`src/rtl/sprite_fetch_mode3.sv`:
```
// Mode-3 object fetcher: on a sprite X match it stalls the pixel pipeline, reads the
// sprite's tile row from VRAM and emits one 8-pixel row. Optional feature: SPRITE_FETCH_OBJ_GATE_EN.
module sprite_fetch_mode3 #(
    parameter int unsigned VRAM_LATENCY = 2,
    parameter int unsigned SPRITE_COUNT = 10,
    parameter logic [15:0] TILE_BASE    = 16'h8000
) (
    input  logic        clk,
    input  logic        rst,
    input  logic        start,
    input  logic [47:0] sprite_queue_in [SPRITE_COUNT-1:0],
    input  logic [7:0]  LCDC,
    input  logic [7:0]  LY,
    input  logic [7:0]  x_pos,
    input  logic [7:0]  vram_dout,
    output logic [15:0] vram_a,
    output logic        vram_rd,
    output logic        stall,
    output logic [15:0] sprite_px,
    output logic [7:0]  sprite_flags,
    output logic        sprite_px_valid,
    output logic        busy
);
    localparam int unsigned IDX_W = (SPRITE_COUNT > 1) ? $clog2(SPRITE_COUNT) : 1;
    localparam int unsigned CNT_W = $clog2(VRAM_LATENCY + 1);

    typedef enum logic [2:0] {IDLE, SCAN, WAIT_LO, WAIT_HI, PUSH} state_t;

    state_t                  state_q, state_d;
    logic [47:0]             queue_q [SPRITE_COUNT-1:0];
    logic [47:0]             queue_d [SPRITE_COUNT-1:0];
    logic [SPRITE_COUNT-1:0] used_q, used_d;
    logic [7:0]              flags_q, flags_d;
    logic [7:0]              lo_q, lo_d;
    logic [CNT_W-1:0]        cnt_q, cnt_d;
    logic [15:0]             vram_a_d, px_d;
    logic [7:0]              sflags_d;
    logic                    vram_rd_d, valid_d, busy_d;

    logic                    hit_c;
    logic [IDX_W-1:0]        hit_idx_c;
    logic [47:0]             sel_c;
    logic [7:0]              row_c, tile_eff_c;
    logic [15:0]             lo_addr_c;
    logic                    unused_bits;

    // Lowest-index valid, unused entry whose X equals the pipeline X
    always_comb begin
        hit_c     = 1'b0;
        hit_idx_c = '0;
        for (int i = 0; i < int'(SPRITE_COUNT); i++) begin
            if (!hit_c && queue_q[i][47:40] == 8'hFE && !used_q[i] && queue_q[i][23:16] == x_pos) begin
                hit_c     = 1'b1;
                hit_idx_c = IDX_W'(i);
            end
        end
        if (state_q != SCAN || start) hit_c = 1'b0;
`ifdef SPRITE_FETCH_OBJ_GATE_EN
        if (!LCDC[1]) hit_c = 1'b0;
`endif
    end

    // Tile row address of the hit entry for the current line
    always_comb begin
        sel_c = queue_q[hit_idx_c];
        row_c = LY - (sel_c[31:24] - 8'd16);
        if (sel_c[6]) row_c = (LCDC[2] ? 8'd15 : 8'd7) - row_c;
        tile_eff_c = LCDC[2] ? {sel_c[15:9], row_c[3]} : sel_c[15:8];
        lo_addr_c  = TILE_BASE + {4'b0, tile_eff_c, 4'b0} + {12'b0, row_c[2:0], 1'b0};
    end

    assign unused_bits = ^{sel_c[47:32], row_c[7:4], LCDC[7:3], LCDC[1:0]};

    assign stall = hit_c || state_q == WAIT_LO || state_q == WAIT_HI || state_q == PUSH;

    always_comb begin
        state_d   = state_q;
        queue_d   = queue_q;
        used_d    = used_q;
        flags_d   = flags_q;
        lo_d      = lo_q;
        cnt_d     = cnt_q;
        vram_a_d  = vram_a;
        vram_rd_d = vram_rd;
        px_d      = sprite_px;
        sflags_d  = sprite_flags;
        valid_d   = 1'b0;
        case (state_q)
            SCAN: begin
                if (hit_c) begin
                    used_d[hit_idx_c] = 1'b1;
                    flags_d   = sel_c[7:0];
                    vram_a_d  = lo_addr_c;
                    vram_rd_d = 1'b1;
                    cnt_d     = '0;
                    state_d   = WAIT_LO;
                end
            end
            WAIT_LO: begin
                if (cnt_q == CNT_W'(VRAM_LATENCY)) begin
                    lo_d     = vram_dout;
                    vram_a_d = vram_a + 16'd1;
                    cnt_d    = '0;
                    state_d  = WAIT_HI;
                end else begin
                    cnt_d = cnt_q + CNT_W'(1);
                end
            end
            WAIT_HI: begin
                if (cnt_q == CNT_W'(VRAM_LATENCY)) begin
                    for (int i = 0; i < 8; i++) begin
                        px_d[15-2*i -: 2] = flags_q[5] ? {vram_dout[i], lo_q[i]}
                                                       : {vram_dout[7-i], lo_q[7-i]};
                    end
                    sflags_d  = flags_q;
                    valid_d   = 1'b1;
                    vram_rd_d = 1'b0;
                    state_d   = PUSH;
                end else begin
                    cnt_d = cnt_q + CNT_W'(1);
                end
            end
            PUSH:    state_d = SCAN;
            default: state_d = state_q;
        endcase
        // A new line start overrides everything and abandons any fetch
        if (start) begin
            queue_d   = sprite_queue_in;
            used_d    = '0;
            cnt_d     = '0;
            vram_rd_d = 1'b0;
            valid_d   = 1'b0;
            px_d      = sprite_px;
            sflags_d  = sprite_flags;
            state_d   = SCAN;
        end
        busy_d = state_d == WAIT_LO || state_d == WAIT_HI || state_d == PUSH;
    end

    always_ff @(posedge clk) begin
        if (!rst) begin
            state_q         <= IDLE;
            for (int i = 0; i < int'(SPRITE_COUNT); i++) queue_q[i] <= '0;
            used_q          <= '0;
            flags_q         <= '0;
            lo_q            <= '0;
            cnt_q           <= '0;
            vram_a          <= '0;
            vram_rd         <= 1'b0;
            sprite_px       <= '0;
            sprite_flags    <= '0;
            sprite_px_valid <= 1'b0;
            busy            <= 1'b0;
        end else begin
            state_q         <= state_d;
            queue_q         <= queue_d;
            used_q          <= used_d;
            flags_q         <= flags_d;
            lo_q            <= lo_d;
            cnt_q           <= cnt_d;
            vram_a          <= vram_a_d;
            vram_rd         <= vram_rd_d;
            sprite_px       <= px_d;
            sprite_flags    <= sflags_d;
            sprite_px_valid <= valid_d;
            busy            <= busy_d;
        end
    end
endmodule
```
`config.mk`:
```
export PLATFORM = ihp-sg13g2
export DESIGN_NAME = sprite_fetch_mode3
export DESIGN_NICKNAME = d
export VERILOG_FILES = /design/src/rtl/sprite_fetch_mode3.sv
export SDC_FILE = /design/constraint.sdc
export NUM_CORES = 1
export LEC_CHECK = 0
export BUFFER_PORTS_ARGS = -buffer_cell sg13g2_buf_2
export CORE_ASPECT_RATIO = 0.6
export CORE_UTILIZATION = 55
export CTS_BUF_LIST = sg13g2_buf_8
export DETAILED_ROUTE_END_ITERATION = 8
export GPL_TIMING_DRIVEN = 0
export HOLD_SLACK_MARGIN = 0.06
export PLACE_DENSITY_LB_ADDON = 0.08
export SLEW_MARGIN = 25
export SYNTH_ARGS = -nofsm -noshare
export SYNTH_HDL_FRONTEND = slang
export SYNTH_SLANG_ARGS = --single-unit
```
`constraint.sdc`:
```
create_clock -name clk -period 7.13 [get_ports clk]
set_clock_uncertainty 0.1 [all_clocks]
set_input_delay 0.3565 -clock clk [delete_from_list [all_inputs] [get_ports clk]]
set_output_delay 0.3565 -clock clk [all_outputs]
set_load 0.05 [all_outputs]
```
======== After elaboration in Yosys (flattened, before gate mapping) ========
Cells that the tools add are included.
storage, ports and cells
  logic and storage cells ................. 184
  flip-flop bits (word level) ............. 554
  memories kept ........................... 0
  bits in read-only memories .............. 0
  latch bits .............................. 0
  RAM bits ................................ 0
  output and inout port bits .............. 44
cells by class
  divide/modulo/power cells ............... 0
  shift-type cells ........................ 0
  add/subtract/negate cells ............... 7
  bitwise operators ....................... 4
  $lt $le $gt $ge ......................... 2
  multiplexer cells ....................... 51
  reductions and logical operators ........ 66
  $mul .................................... 0
  eq/ne operators ......................... 33
operator list
  cell                    number
  $bmux 48 s4             1
  $eq 8x8->1              10
  $eq 8x8->1 const B      10
  $mux 4                  10
  $mux 16                 2
  $pmux 16 s2             1
  $logic_and 1x1->1       30
  $mux 28                 1
  $mux 2                  11
  $logic_not 1->1         19
  $mux 1                  17
  $add 16x1->16 const B   1
  $add 16x12->16 const A  1
  $add 16x4->16           1
  $eq 3x2->1 const B      4
  $mux 3                  4
  $pmux 3 s4              1
  $reduce_and 3->1        4
  $or 10x10->10           1
  $sub 4x4->4             2
  $eq 3x3->1 const B      2
  $logic_or 1x1->1        6
  $pmux 2 s3              1
  $lt 4x5->1 const B      1
  other kinds (16)        22

======== Longest topological paths before layout ========
Gate-level depths: netlist of run 1.
  word-level depth ........................ 60
  gate-level depth with buffers ........... 19
  depth with buffers taken out ............ 12

======== Worst setup path before layout of run 1 ========
OpenSTA, ideal clock, no wires.
  kind .................................... input -> register
  start point ............................. input port x_pos[0]
  end point ............................... register vram_a[2]
  arrival ................................. 2.266 ns
  stages on the path ...................... 19
  slack ................................... 4.625 ns
  buffers on the path ..................... 7
  path through ............................ buf_8 -> buf_16 -> xor2_1 -> nor4_2 -> nand4_1 -> buf_8 -> o21ai_1 -> buf_1 -> and2_1 -> buf_4 -> nor2_2 -> buf_8 -> mux2_1 -> mux2_2 -> mux2_1 -> buf_4 -> xor2_1 -> xnor2_1 -> a221oi_1
on the way
  cells in the longest elaborated chain, start to end .. 57
  elaborated cells on any way between the ends .. 78
  those cells by class .................... add/sub (4); eq/ne (11); mux (25); reduce/logical (38)
RTL lines
  what                             line  RTL
  start, declared                  14    input logic [7:0] x_pos,
  $eq 8x8->1                       52    if (!hit_c && queue_q[i][47:40] == 8'hFE && !used_q[i] && queue_q[i][23:16] == x_pos) begin
  $logic_and 1x1->1                52
  $mux 1                           52
  $logic_not 1->1                  52
  $logic_and 1x1->1 (3 in series)  52
  $mux 1                           52
  $logic_not 1->1                  52
  $logic_and 1x1->1 (3 in series)  52
  [... 37 more ...]                -
  $mux 28 (not written as such)    65    sel_c = queue_q[hit_idx_c];
  $sub 4x1->4                      66    row_c = LY - (sel_c[31:24] - 8'd16);
  $sub 4x4->4                      66
  $sub 4x4->4                      67    if (sel_c[6]) row_c = (LCDC[2] ? 8'd15 : 8'd7) - row_c;
  $mux 4                           67
  $add 16x4->16                    69    lo_addr_c = TILE_BASE + {4'b0, tile_eff_c, 4'b0} + {12'b0, row_c[2:0], 1'b0};
  $mux 16                          90    if (hit_c) begin
  $pmux 16 s2                      88    case (state_q)
  end signal, assigned             161   vram_a <= vram_a_d;
  end, declared                    16    output logic [15:0] vram_a,
Parallel ways exist; a longest one is shown, timed or not. The select of a mux whose other input is x is not followed.
A chain may end at the register's enable or synchronous reset.

======== Worst setup path after layout of run 1 ========
  start point ............................. input port x_pos[0]
  end point ............................... register flags_q[7]
on the way
  cells in the longest elaborated chain, start to end .. 50
  elaborated cells on any way between the ends .. 70
  those cells by class .................... eq/ne (10); mux (22); reduce/logical (38)
RTL lines
  what                                                               line    RTL
  $eq 8x8->1                                                         52
  $logic_and 1x1->1                                                  52
  $mux 1                                                             52
  $logic_not 1->1                                                    52
  $logic_and 1x1->1 (3 in series)                                    52
  $mux 1                                                             52
  $logic_not 1->1                                                    52
  $logic_and 1x1->1 (3 in series)                                    52
  [... 26 more ...]                                                  -
  $logic_not 1->1                                                    52
  $logic_and 1x1->1 (3 in series)                                    52
  $mux 1                                                             52
  $logic_not 1->1                                                    52
  $logic_and 1x1->1 (3 in series)                                    52
  $mux 4 or $mux 1 (tied branches)                                   52
  $bmux 48 s4 or $mux 1 (tied branches)                              65, 57
  $mux 28 (not written as such) or $reduce_and 2->1 (tied branches)  -
  end signal, assigned                                               158     flags_q <= flags_d;
  end, declared                                                      33      logic [7:0] flags_q, flags_d;
Parallel ways exist; a longest one is shown, timed or not. The select of a mux whose other input is x is not followed.

==> summary.md, run 1 <==
| Metric | Value |
|---|---|
| Status | complete, no violations |
| Mean post-synth cell area | 16.5 um2 |
| Sw Share | 17.8% |
| Max Freq | 243 MHz |
| Number of warnings reported in the yosys synthesis log | 1 |
| Sequential cell area | 21300 um2 |
| Post-CTS setup repair buffer count | 0 |
| Worst setup slack after placement | 2830 ps |
| Placer Congestion | 0.555 |
| Standard cell area after detailed placement | 49700 um2 |
| Required time reported for the critical path endpoint | 7220 ps |
| Via Count | 21600 |
| First-pass detailed-route iteration total | 5 |
| Final-report setup violation count | 0 |
| Kind of critical path | in2reg |
| Residual overflow from global routing | 0 |
| Dominant cell type by count on the critical path | sg13g2_buf_1 |
| Slew at the pin closest to its max-slew limit | 503 ps |
| Wire length of the first global-routing pass | 177 mm |
| Number of max-slew violations in the final report | 0 |
| Vias in the first global route | 21500 |
| Distinct cell type count after synthesis | 38 |
| Startpoint class of the critical path | input port |
| Boundary Pins | 559 |
| Multiplexer share of the synthesized area | 5.78% |
| Starting utilization of the core area | 56.4% |
| Number of core rows | 55 |
| Number of well-tap cells placed | 0 |
| H-tree depth | 3 |
| GR Util All Layers | 16.4% |
| Fraction of the cycle the final worst path needs | 57.8% |
| Sum of negative setup slack | 0 ps |
| Post-synthesis to final-layout area growth | 23.2% |
| Via count normalized by instance count | 6.00 |
| Cell family contributing the most delay on the critical path | buffers and inverters |
| DRC marker count from the first detailed-route iteration | 1608 |
| Slowest cell on the critical path | sg13g2_nor4_1 |
| Clock-pin transition on the worst setup and hold timing paths | 30 ps |
| Area taken by multi-input logic gates | 18300 um2 |
| Global-route Metal2 utilization | 38.2% |
| Post-Syn Instances | 2519 |
| Combinational cell fraction of total power | 8.6% |
| Internal cell power | 4.27 mW |
| Critical path endpoint category | flop |
| Fraction of post-synthesis cell area in the top cell type by area | 51.1% |
| Port Buffer Count | 417 |
| Cell area power density | 101 nW/um2 |
| Syn Std Cell Area | 41600 um2 |
| Max-fanout violation count | 0 |
| DPL Wire Length | 107 mm |
| Final routed DRC violation total | 0 |
| Clock buffer count from CTS | 64 |
| Data arrival time at the worst-slack endpoint | 4210 ps |
| Synthesized flop and latch total | 434 |
| Relative max-transition margin | 80.0% |
| PostCTS Resize Cnt | 0 |
| Combinational family with the most area after synthesis | simple AND/OR/NAND/NOR gates |
| Min Clock Period, post-route | 4120 ps |
| Area share of and/or/nand/nor cells after synthesis | 23.4% |
| Portion of total power attributed to the clock network | 25.0% |
| Area share of xor/xnor cells in the synthesized design | 3.24% |
| Clock insertion delay at the later pin of the skew report | 330 ps |
| Initial antenna violation count | 0 |
| Worst path bufs/invs | 9 |
| Slack of the critical path | 3010 ps |
| DIE HEIGHT | 248 um |
| Number of antenna repair diodes | 0 |
| Maximum VDD drop | 2.12 mV |
| Wire length reported by the detailed router | 126 mm |
| Setup repair after global routing missed its margin | no |
| Sequential Power Share | 66.4% |
| CTS tree | built |
| Summed area of non-filler cells in the final layout | 51300 um2 |
| Leakage Power | 1660 nW |
| Hold buffer count at CTS | 0 |
| Share of layout cells above drive strength 1 | 14.7% |
| Avg WL per Cell | 34.9 um |
| Highest net fanout along the worst path | 8 |
| Number of fillers in the final layout | 3617 |
| Grt Metal3 use | 27.3% |
| Number of cells in the finished layout apart from fillers | 3598 |
| Number of failing hold endpoints at the final stage | 0 |
| Post-route ant nets | 0 |
| GRT Max-Usage Layer | Metal2 |
| Delay of the slowest cell on the worst path | 410 ps |
| Synthesized-area fraction occupied by ao, oa, aoi and oai cells | 11.4% |
| Chain of cells forming the critical path | buf_8 > buf_16 > buf_1 > xnor2_1 > nand3_1 > nor4_1 > a221oi_1 > or4_1 > buf_2 > nand2_2 > buf_4 > buf_8 > buf_1 > buf_4 > buf_1 > mux4_1 > mux2_1 > mux2_1 > nand2_1 > a21oi_1 |
| Commonest cells in the netlist | sg13g2_nand2_1 (454), sg13g2_a21oi_1 (438), sg13g2_dfrbpq_1 (434) |
| Max_cap viols | 0 |
| Switching power of the nets | 0.929 mW |
| Post-placement cell count | 3527 |
| Synth area leaders | sg13g2_dfrbpq_1 (51%), sg13g2_a21oi_1 (9.5%), sg13g2_nand2b_1 (8.4%) |
| Maximum clock path buffer count | 3 |
| Yosys top cell by area | sg13g2_dfrbpq_1 |
| Pin count of the biggest net entering global routing | 11 |
| Core ar. | 73700 um2 |
| Metal4 Track Usage GR | 1.12% |
| Clk sinks | 434 |
| Final net count | 4113 |
| Total design power | 5.20 mW |
| Floorplan die width | 390 um |
| Library cell with the highest instance count after synthesis | sg13g2_nand2_1 |
| Clk root buf | sg13g2_buf_8 |
| Fraction of the yosys area taken by sequential cells | 51.1% |
| Most common flop cell mapped by yosys | sg13g2_dfrbpq_1 |
| Tightest Hold Check Type | in2reg |
| Die Area | 96800 um2 |
metal layers:
layer	routed length (um)	part of all wire, %	vias up
Metal3	58100	46	990
Metal2	59800	48	10000
Metal5	481	0.38	-
Metal1	-	-	10600
Metal4	7300	5.8	40
area by class of cell:
cell class,instances,share of cell area [%]
flip-flops and latches,434,41.5
multi-input cells,1836,35.6
repair buffers,580,9.69
tie cells,434,6.14
plain buffers,224,3.78
clock buffers,65,2.99
inverters,24,0.255
clock inverters,1,0.0354
registers in the layout (all words and copies together), names as in the netlist, 2 cells and up:
| signal | cells |
|---|---|
| cnt_q | 2 |
| used_q | 10 |
| sprite_px | 16 |
| queue_q | 360 |
| vram_a | 16 |
| sprite_flags | 8 |
| flags_q | 8 |
| lo_q | 8 |
| state_q | 3 |
power groups by stage:
stage          sequential, mW  clock, mW  combinational, mW
5_1_grt                  3.46       1.36              0.481
2_1_floorplan            3.47          0              0.233
4_1_cts                  3.46       1.28              0.430
3_5_place_dp             3.49          0              0.428
3_3_place_gp             3.48          0              0.392
6_report                 3.46       1.30              0.445
cell usage in the layout, fill, tap and decap left out, types with 3 or more instances in the layout:
cell,netlist,routed
sg13g2_nor2_1,79,79
sg13g2_a21o_1,10,10
sg13g2_buf_2,9,426
sg13g2_nand3b_1,9,9
sg13g2_a221oi_1,10,10
sg13g2_and2_1,17,17
sg13g2_or2_1,3,3
sg13g2_nor4_1,29,29
sg13g2_and4_1,7,7
sg13g2_mux4_1,35,35
sg13g2_nand4_1,31,31
sg13g2_xnor2_1,24,24
sg13g2_buf_8,10,75
sg13g2_mux2_1,58,58
sg13g2_inv_1,24,24
sg13g2_dfrbpq_1,434,434
sg13g2_tiehi,1,434
sg13g2_o21ai_1,47,47
sg13g2_nand2_1,454,454
sg13g2_nand3_1,32,32
sg13g2_nor4_2,10,10
sg13g2_a22oi_1,7,7
sg13g2_and3_1,8,8
sg13g2_nand2b_1,384,384
sg13g2_buf_1,195,358
sg13g2_a21oi_1,438,438
sg13g2_xor2_1,69,69
sg13g2_or4_1,9,9
sg13g2_nor3_1,34,34
sg13g2_buf_4,8,8
sg13g2_nor2b_1,22,22
per-stage QoR:
step / hold slack, ps / utilization (%)
after floorplan: 159 / -
after global placement: 187 / 65.8
after detailed placement: 190 / 67.4
after CTS: 68.3 / 69.5
after global routing: 60.9 / 69.5
final: 107 / 69.5
worst min-delay path, delay by kind of cell:
family                 cells  cell delay [ps]
AO/OA/AOI/OAI              1               50
buffers and inverters      1               60
AND/OR/NAND/NOR            1               40
logic make-up (layout without fill, tap and decap cells):
kind of cell              count (synthesis)  after routing
and+or+nand+nor                        1136           1136
AOI/OAI and AO/OA                       513            513
DFF                                     434            434
buffers and inverters                   248            894
muxes                                    94             94
xor gates and xnor gates                 93             93
other                                     1            434
final timing paths:
check	start	endpoint	slack [ps]	cells past startpoint
max	x_pos[0]	flags_q[7]	3010	20
min	sprite_queue_in[295]	queue_q[295]	110	3
max reg2reg	queue_q[479]	flags_q[7]	3210	17
min reg2reg	flags_q[3]	flags_q[3]	200	2
Note: power is estimated with default switching activity, not from simulation.
==> run 2, diff against run 1 <==
Settings changed: ABC_AREA from default to 1.
Clock period 7.13 ns to 3.84 ns, I/O delays scaled along.
==> run 2 against run 1 <==
Total power up 97%. Largest power group unchanged. Clock power up 91%. Die area up 3.9%. Via count up 31%. Cell area up 16%. Setup slack worse by 2800 ps. Global-route usage up 3.6 points. Sequential power up 87%.
==> summary.md, run 2 <==
| Metric | Value |
|---|---|
| Relative max-transition margin | 63.8% |
| Avg WL per Cell | 35.6 um |
| Number of max-slew violations in the final report | 0 |
| Min Clock Period, post-route | 3650 ps |
| Metal3 WL | 70.4 mm |
| Synthesized flop and latch total | 434 |
| Commonest cells in the netlist | sg13g2_a21oi_1 (550), sg13g2_o21ai_1 (492), sg13g2_inv_1 (465) |
| Clock buffer count from CTS | 64 |
| Max Freq | 274 MHz |
| Highest net fanout along the worst path | 8 |
| Worst setup slack after placement | -1450 ps |
| H-tree depth | 3 |
| Mean post-synth cell area | 14.5 um2 |
| Switching power of the nets | 2.07 mW |
| Source of the worst hold timing path | LY[0] |
| First-pass detailed-route iteration total | 5 |
| Status | complete, no violations |
| Residual overflow from global routing | 0 |
| Most common flop cell mapped by yosys | sg13g2_dfrbpq_1 |
| Number of failing hold endpoints at the final stage | 0 |
| Clock-pin transition on the worst setup and hold timing paths | 30 ps |
| Sequential Power Share | 63.1% |
| Summed area of non-filler cells in the final layout | 59600 um2 |
| Reg-to-reg slack, setup | 190 ps |
| Number of core rows | 57 |
| Metal2 routed wirelength after detailed routing | 69.2 mm |
| Number of well-tap cells placed | 0 |
| Max_cap viols | 0 |
| Maximum clock path buffer count | 3 |
| Standard cell area after detailed placement | 51800 um2 |
| Most common library cell in the layout ignoring fill and taps | sg13g2_a21oi_1 |
| Slew at the pin closest to its max-slew limit | 909 ps |
| Placer Congestion | 0.560 |
| Final-report setup violation count | 0 |
| Sum of negative setup slack | 0 ps |
| Via Count | 28400 |
| Library cell with the highest instance count after synthesis | sg13g2_a21oi_1 |
| Boundary Pins | 559 |
| GR Util All Layers | 20.0% |
| Final net count | 5005 |
| Dominant cell type by count on the critical path | sg13g2_buf_1 |
| Vias in the first global route | 26900 |
| Via count normalized by instance count | 6.32 |
| Cell area power density | 172 nW/um2 |
| Delay of the slowest cell on the worst path | 280 ps |
| Top reg by flops | queue_q |
| Maximum VDD drop | 7.11 mV |
| Data arrival time at the worst-slack endpoint | 3740 ps |
| Port Buffer Count | 418 |
| Distinct cell type count after synthesis | 38 |
| Fraction of post-synthesis cell area in the top cell type by area | 48.9% |
| Clk sinks | 434 |
| Starting utilization of the core area | 55.6% |
| Post-synthesis to final-layout area growth | 37.1% |
| Share of layout cells above drive strength 1 | 14.2% |
| Hold Crit Endpoint | vram_a[1] |
| Leakage Power | 1610 nW |
| Wire length reported by the detailed router | 160 mm |
| Combinational cell fraction of total power | 12.7% |
| Critical path endpoint category | flop |
| DRC marker count from the first detailed-route iteration | 3206 |
| Endpoint of the lowest-slack register-to-register path | flags_q[5] |
| Top flop regs | queue_q x360, sprite_px x16, vram_a x16 |
| Required time reported for the critical path endpoint | 3930 ps |
| Max-fanout violation count | 0 |
| Tightest Hold Check Type | in2reg |
| Yosys top cell by area | sg13g2_dfrbpq_1 |
| Wire length of the first global-routing pass | 223 mm |
| Number of antenna repair diodes | 0 |
| Core ar. | 78100 um2 |
| Clock insertion delay at the later pin of the skew report | 330 ps |
| Setup repair after global routing missed its margin | no |
| Internal cell power | 8.18 mW |
| Pin count of the biggest net entering global routing | 9 |
| Number of warnings reported in the yosys synthesis log | 1 |
| Fraction of the cycle the final worst path needs | 95.1% |
| Slowest cell on the critical path | sg13g2_a22oi_1 |
| Startpoint class of the critical path | flop |
| Kind of critical path | reg2reg |
| Metal4 Routed Length | 17.6 mm |
| DPL Wire Length | 124 mm |
| CTS tree | built |
| Post-Syn Instances | 3003 |
| DIE HEIGHT | 253 um |
| Synth area leaders | sg13g2_dfrbpq_1 (49%), sg13g2_a21oi_1 (11%), sg13g2_o21ai_1 (10%) |
| Initial antenna violation count | 0 |
| Floorplan die width | 398 um |
| Sw Share | 20.2% |
| Number of flip-flops in the largest register | 360 |
| Count of cells along the worst hold path | 4 |
| Depth of the worst register-to-register path | 25 |
| Commonest non-fill, non-tap cells in the layout | sg13g2_a21oi_1 (548), sg13g2_o21ai_1 (492), sg13g2_inv_1 (465) |
| Clk root buf | sg13g2_buf_8 |
| Portion of total power attributed to the clock network | 24.2% |
| Syn Std Cell Area | 43400 um2 |
| R2r startpoint | queue_q[89] |
| Slack of the critical path | 190 ps |
| Fraction of the yosys area taken by sequential cells | 48.9% |
| Post-route ant nets | 0 |
| Final routed DRC violation total | 0 |
| Die Area | 101000 um2 |
## run 2: cell type report
class,count,area (um2)
plain buffers,216,2560
flip-flops and latches,434,21300
tie cells,434,3150
multi-input cells,1871,16900
repair buffers,988,11400
inverters,481,2720
clock inverters,1,18.1
clock buffers,65,1530
fillers,3384,18500
## run 2: worst max-delay path by stage
stage | from | end | slack, ps | cells after the start
finish | queue_q[89] | flags_q[5] | 190 | 25
CTS | queue_q[65] | flags_q[5] | 40 | 30
global route | queue_q[89] | flags_q[5] | 8 | 25
floorplan | x_pos[6] | vram_a[4] | 1500 | 27
global placement | x_pos[7] | flags_q[5] | 750 | 22
detailed placement | x_pos[2] | flags_q[5] | -1450 | 30
## run 2: cells by family after synthesis
family	Yosys count	synth area share [%]
compound gates	1083	22.9
xor+xnor	44	1.47
buf+inv	697	12.2
flops	434	48.9
other cells	1	0.0167
simple gates	744	14.5
## run 2: metal layers
layer / global-route usage (%) / part of all wire, % / up-vias
Metal5: 0.778 / 1.7 / -
Metal1: - / - / 12800
Metal3: 32.2 / 44 / 2313
Metal2: 45.5 / 43 / 13100
Metal4: 3.02 / 11 / 164
## run 2: timing repair
action	in CTS	in global routing
pin swaps	7	6
cloned	0	0
hold buffers	371	0
gates resized for setup	24	13
setup buffers	5	5
endpoints found under the setup margin	15	13
hold endpoints to repair	380	0
## run 2: through the flow
step                hold slack (ps)  total power, mW  cells  util [%]
finish                          144             10.2   4490      76.3
global route                    115             10.4   4490      76.3
CTS                            66.9             10.1   4485      76.2
detailed placement              186             7.50   4043      66.3
global placement                181             7.41   3854      64.5
floorplan                       172             7.02   3436         -
## run 2: worst max-delay path: cells and delay by family, from the launching register on
family | cells | cell delay, ps
compound gates | 5 | 780
buf+inv | 10 | 1440
flops | 1 | 270
simple gates | 10 | 930
## run 2: power by group through the flow
stage               sequential (mW)  combinational, mW  clock (mW)
detailed placement             6.52              0.983           0
floorplan                      6.49              0.528           0
finish                         6.47               1.30        2.48
CTS                            6.46               1.22        2.41
global placement               6.51              0.894           0
global route                   6.47               1.38        2.59
==> run 3, diff against run 2 <==
Settings changed: ABC_AREA 1 to 0, CTS_BUF_LIST sg13g2_buf_8 to sg13g2_buf_4.
==> run 3 against run 2 <==
The flow now finishes with violations (fanout limit, setup timing). Die area decreased by 3.8%. Total power decreased by 5.6%. Non-clock buffer count decreased by 26. Setup slack got worse by 200 ps. Routed wire length decreased by 11%. Sequential share of layout area increased by 1.3 points. Cell area decreased by 3.5%. Critical endpoint is now vram_a[4]. Largest power group unchanged. Highest routed layer unchanged.
==> summary.md, run 3 (synthesis gave the netlist of run 1 again) <==
| Metric | Value |
|---|---|
| Status | finished, violations left |
| Failing checks | fanout limit, setup timing |
| Global-route Metal2 utilization | 43.9% |
| CTS tree | built |
| DIE HEIGHT | 248 um |
| Highest net fanout along the worst path | 8 |
| Required time reported for the critical path endpoint | 4120 ps |
| Leakage Power | 1440 nW |
| Clock-pin transition on the worst setup and hold timing paths | 50 ps |
| Slack of the critical path | -8.16 ps |
| Clk sinks | 434 |
| Max Freq | 260 MHz |
| Max-fanout violation count | 1 |
| Startpoint class of the critical path | flop |
| Post-synthesis to final-layout area growth | 38.2% |
| Boundary Pins | 559 |
| Setup repair after global routing missed its margin | no |
| Sequential Power Share | 66.1% |
| Final routed DRC violation total | 0 |
| Number of failing hold endpoints at the final stage | 0 |
| Pin count of the biggest net entering global routing | 17 |
| Switching power of the nets | 1.85 mW |
| Metal2 routed wirelength after detailed routing | 65.9 mm |
| Vias in the first global route | 23900 |
| DRC marker count from the first detailed-route iteration | 2347 |
| Tightest Hold Check Type | in2reg |
| DPL Wire Length | 107 mm |
| Number of max-slew violations in the final report | 0 |
| Maximum VDD drop | 4.08 mV |
| Initial antenna violation count | 0 |
| Share of layout cells above drive strength 1 | 14.2% |
| Min Clock Period, post-route | 3850 ps |
| Via count normalized by instance count | 6.10 |
| Metal4 Track Usage GR | 3.27% |
| Number of flip-flops in the largest register | 360 |
| Via Count | 24600 |
| Post-route ant nets | 0 |
| Internal cell power | 7.82 mW |
| Sum of negative setup slack | -8.16 ps |
| Fraction of the cycle the final worst path needs | 100% |
| Combinational cell fraction of total power | 11.3% |
| Number of antenna repair diodes | 0 |
| Top flop regs | queue_q x360, sprite_px x16, vram_a x16 |
| Clock insertion delay at the later pin of the skew report | 490 ps |
| GR Util All Layers | 18.6% |
| Starting utilization of the core area | 56.4% |
| Max_cap viols | 0 |
| Most common library cell in the layout ignoring fill and taps | sg13g2_nand2_1 |
| Placer Congestion | 0.555 |
| Metal4 Routed Length | 14.0 mm |
| Avg WL per Cell | 35.1 um |
| Cell area power density | 168 nW/um2 |
| Maximum clock path buffer count | 3 |
| GRT Max-Usage Layer | Metal2 |
| Number of core rows | 55 |
| Critical path endpoint category | flop |
| Grt Metal3 use | 28.9% |
| Metal3 WL | 61.7 mm |
| Relative max-transition margin | 79.1% |
| Number of well-tap cells placed | 0 |
| Number of fillers in the final layout | 3011 |
| Total design power | 9.68 mW |
| Clock buffer count from CTS | 87 |
| Die Area | 96800 um2 |
| Data arrival time at the worst-slack endpoint | 4120 ps |
| Commonest non-fill, non-tap cells in the layout | sg13g2_nand2_1 (454), sg13g2_a21oi_1 (438), sg13g2_dfrbpq_1 (434), sg13g2_tiehi (434), sg13g2_buf_2 (428) |
| Final-report setup violation count | 1 |
| Core ar. | 73700 um2 |
| Residual overflow from global routing | 0 |
| Floorplan die width | 390 um |
| Port Buffer Count | 417 |
| Reg-to-reg slack, setup | -8 ps |
| Top reg by flops | queue_q |
| Slew at the pin closest to its max-slew limit | 524 ps |
| Final net count | 4510 |
| Clk root buf | sg13g2_buf_4 |
| Wire length of the first global-routing pass | 200 mm |
| First-pass detailed-route iteration total | 5 |
| Sw Share | 19.1% |
| Portion of total power attributed to the clock network | 22.6% |
| Kind of critical path | reg2reg |
| H-tree depth | 4 |
| Wire length reported by the detailed router | 142 mm |
==> run 3: critical path: stages, from the launching register on <==
cell and delay (ps):
sg13g2_dfrbpq_1 220, sg13g2_nor2b_1 190, sg13g2_nand4_1 340, sg13g2_nor4_2 480, sg13g2_a221oi_1 240, sg13g2_nor4_2 320, sg13g2_nor2_2 140, sg13g2_buf_8 120
sg13g2_buf_1 270, sg13g2_mux2_1 220, sg13g2_a221oi_1 260, sg13g2_xnor2_1 160, sg13g2_xnor2_1 130, sg13g2_xnor2_1 110, sg13g2_a21oi_1 70, sg13g2_dlygate4sd3_1 380
==> run 3: routing by layer <==
layer	up-vias	part of all wire [%]
Metal5	-	0.40
Metal4	51	9.8
Metal3	1618	43
Metal2	11600	46
Metal1	11400	-
==> run 3: power by group through the flow <==
| stage | clock network (mW) | logic [mW] | registers [mW] |
|---|---|---|---|
| 2_1_floorplan | 0 | 0.433 | 6.44 |
| 3_3_place_gp | 0 | 0.727 | 6.47 |
| 3_5_place_dp | 0 | 0.795 | 6.48 |
| 4_1_cts | 2.11 | 1.03 | 6.39 |
| 5_1_grt | 2.33 | 1.16 | 6.40 |
| 6_report | 2.19 | 1.09 | 6.40 |
==> run 3: final timing paths <==
check	startpoint	to	cells after the start
worst min-delay path	LY[2]	vram_a[3]	6
worst max-delay path	queue_q[479]	vram_a[4]	15
worst max register to register	queue_q[479]	vram_a[4]	15
worst min register to register	flags_q[3]	flags_q[3]	2
==> run 3: cell type report <==
cell class	count	area, um2	area share, %
flip-flops and latches	434	21300	37.0
multi-input cells	1836	18300	31.8
repair buffers	954	11100	19.3
tie cells	434	3150	5.48
plain buffers	224	1940	3.37
clock buffers	97	1410	2.45
clock inverters	40	240	0.417
inverters	24	131	0.227
==> run 3: per-stage QoR <==
stage	cell area (um2)	util (%)	hold WS, ps	setup slack, ps	instances
CTS	57400	77.8	67.4	29.3	4036
global placement	48500	65.8	187	701	3369
finish	57500	78.0	129	-8.16	4043
detailed placement	49700	67.4	190	-293	3527
floorplan	44800	-	159	1500	2952
global route	57500	78.0	82.5	4.23	4043
==> run 3: timing repair <==
item                                    CTS  global route
endpoints found under the setup margin    0            10
hold endpoints to repair                380             1
hold buffers                            372             1
setup buffers                             0             1
gates resized for setup                   0             3
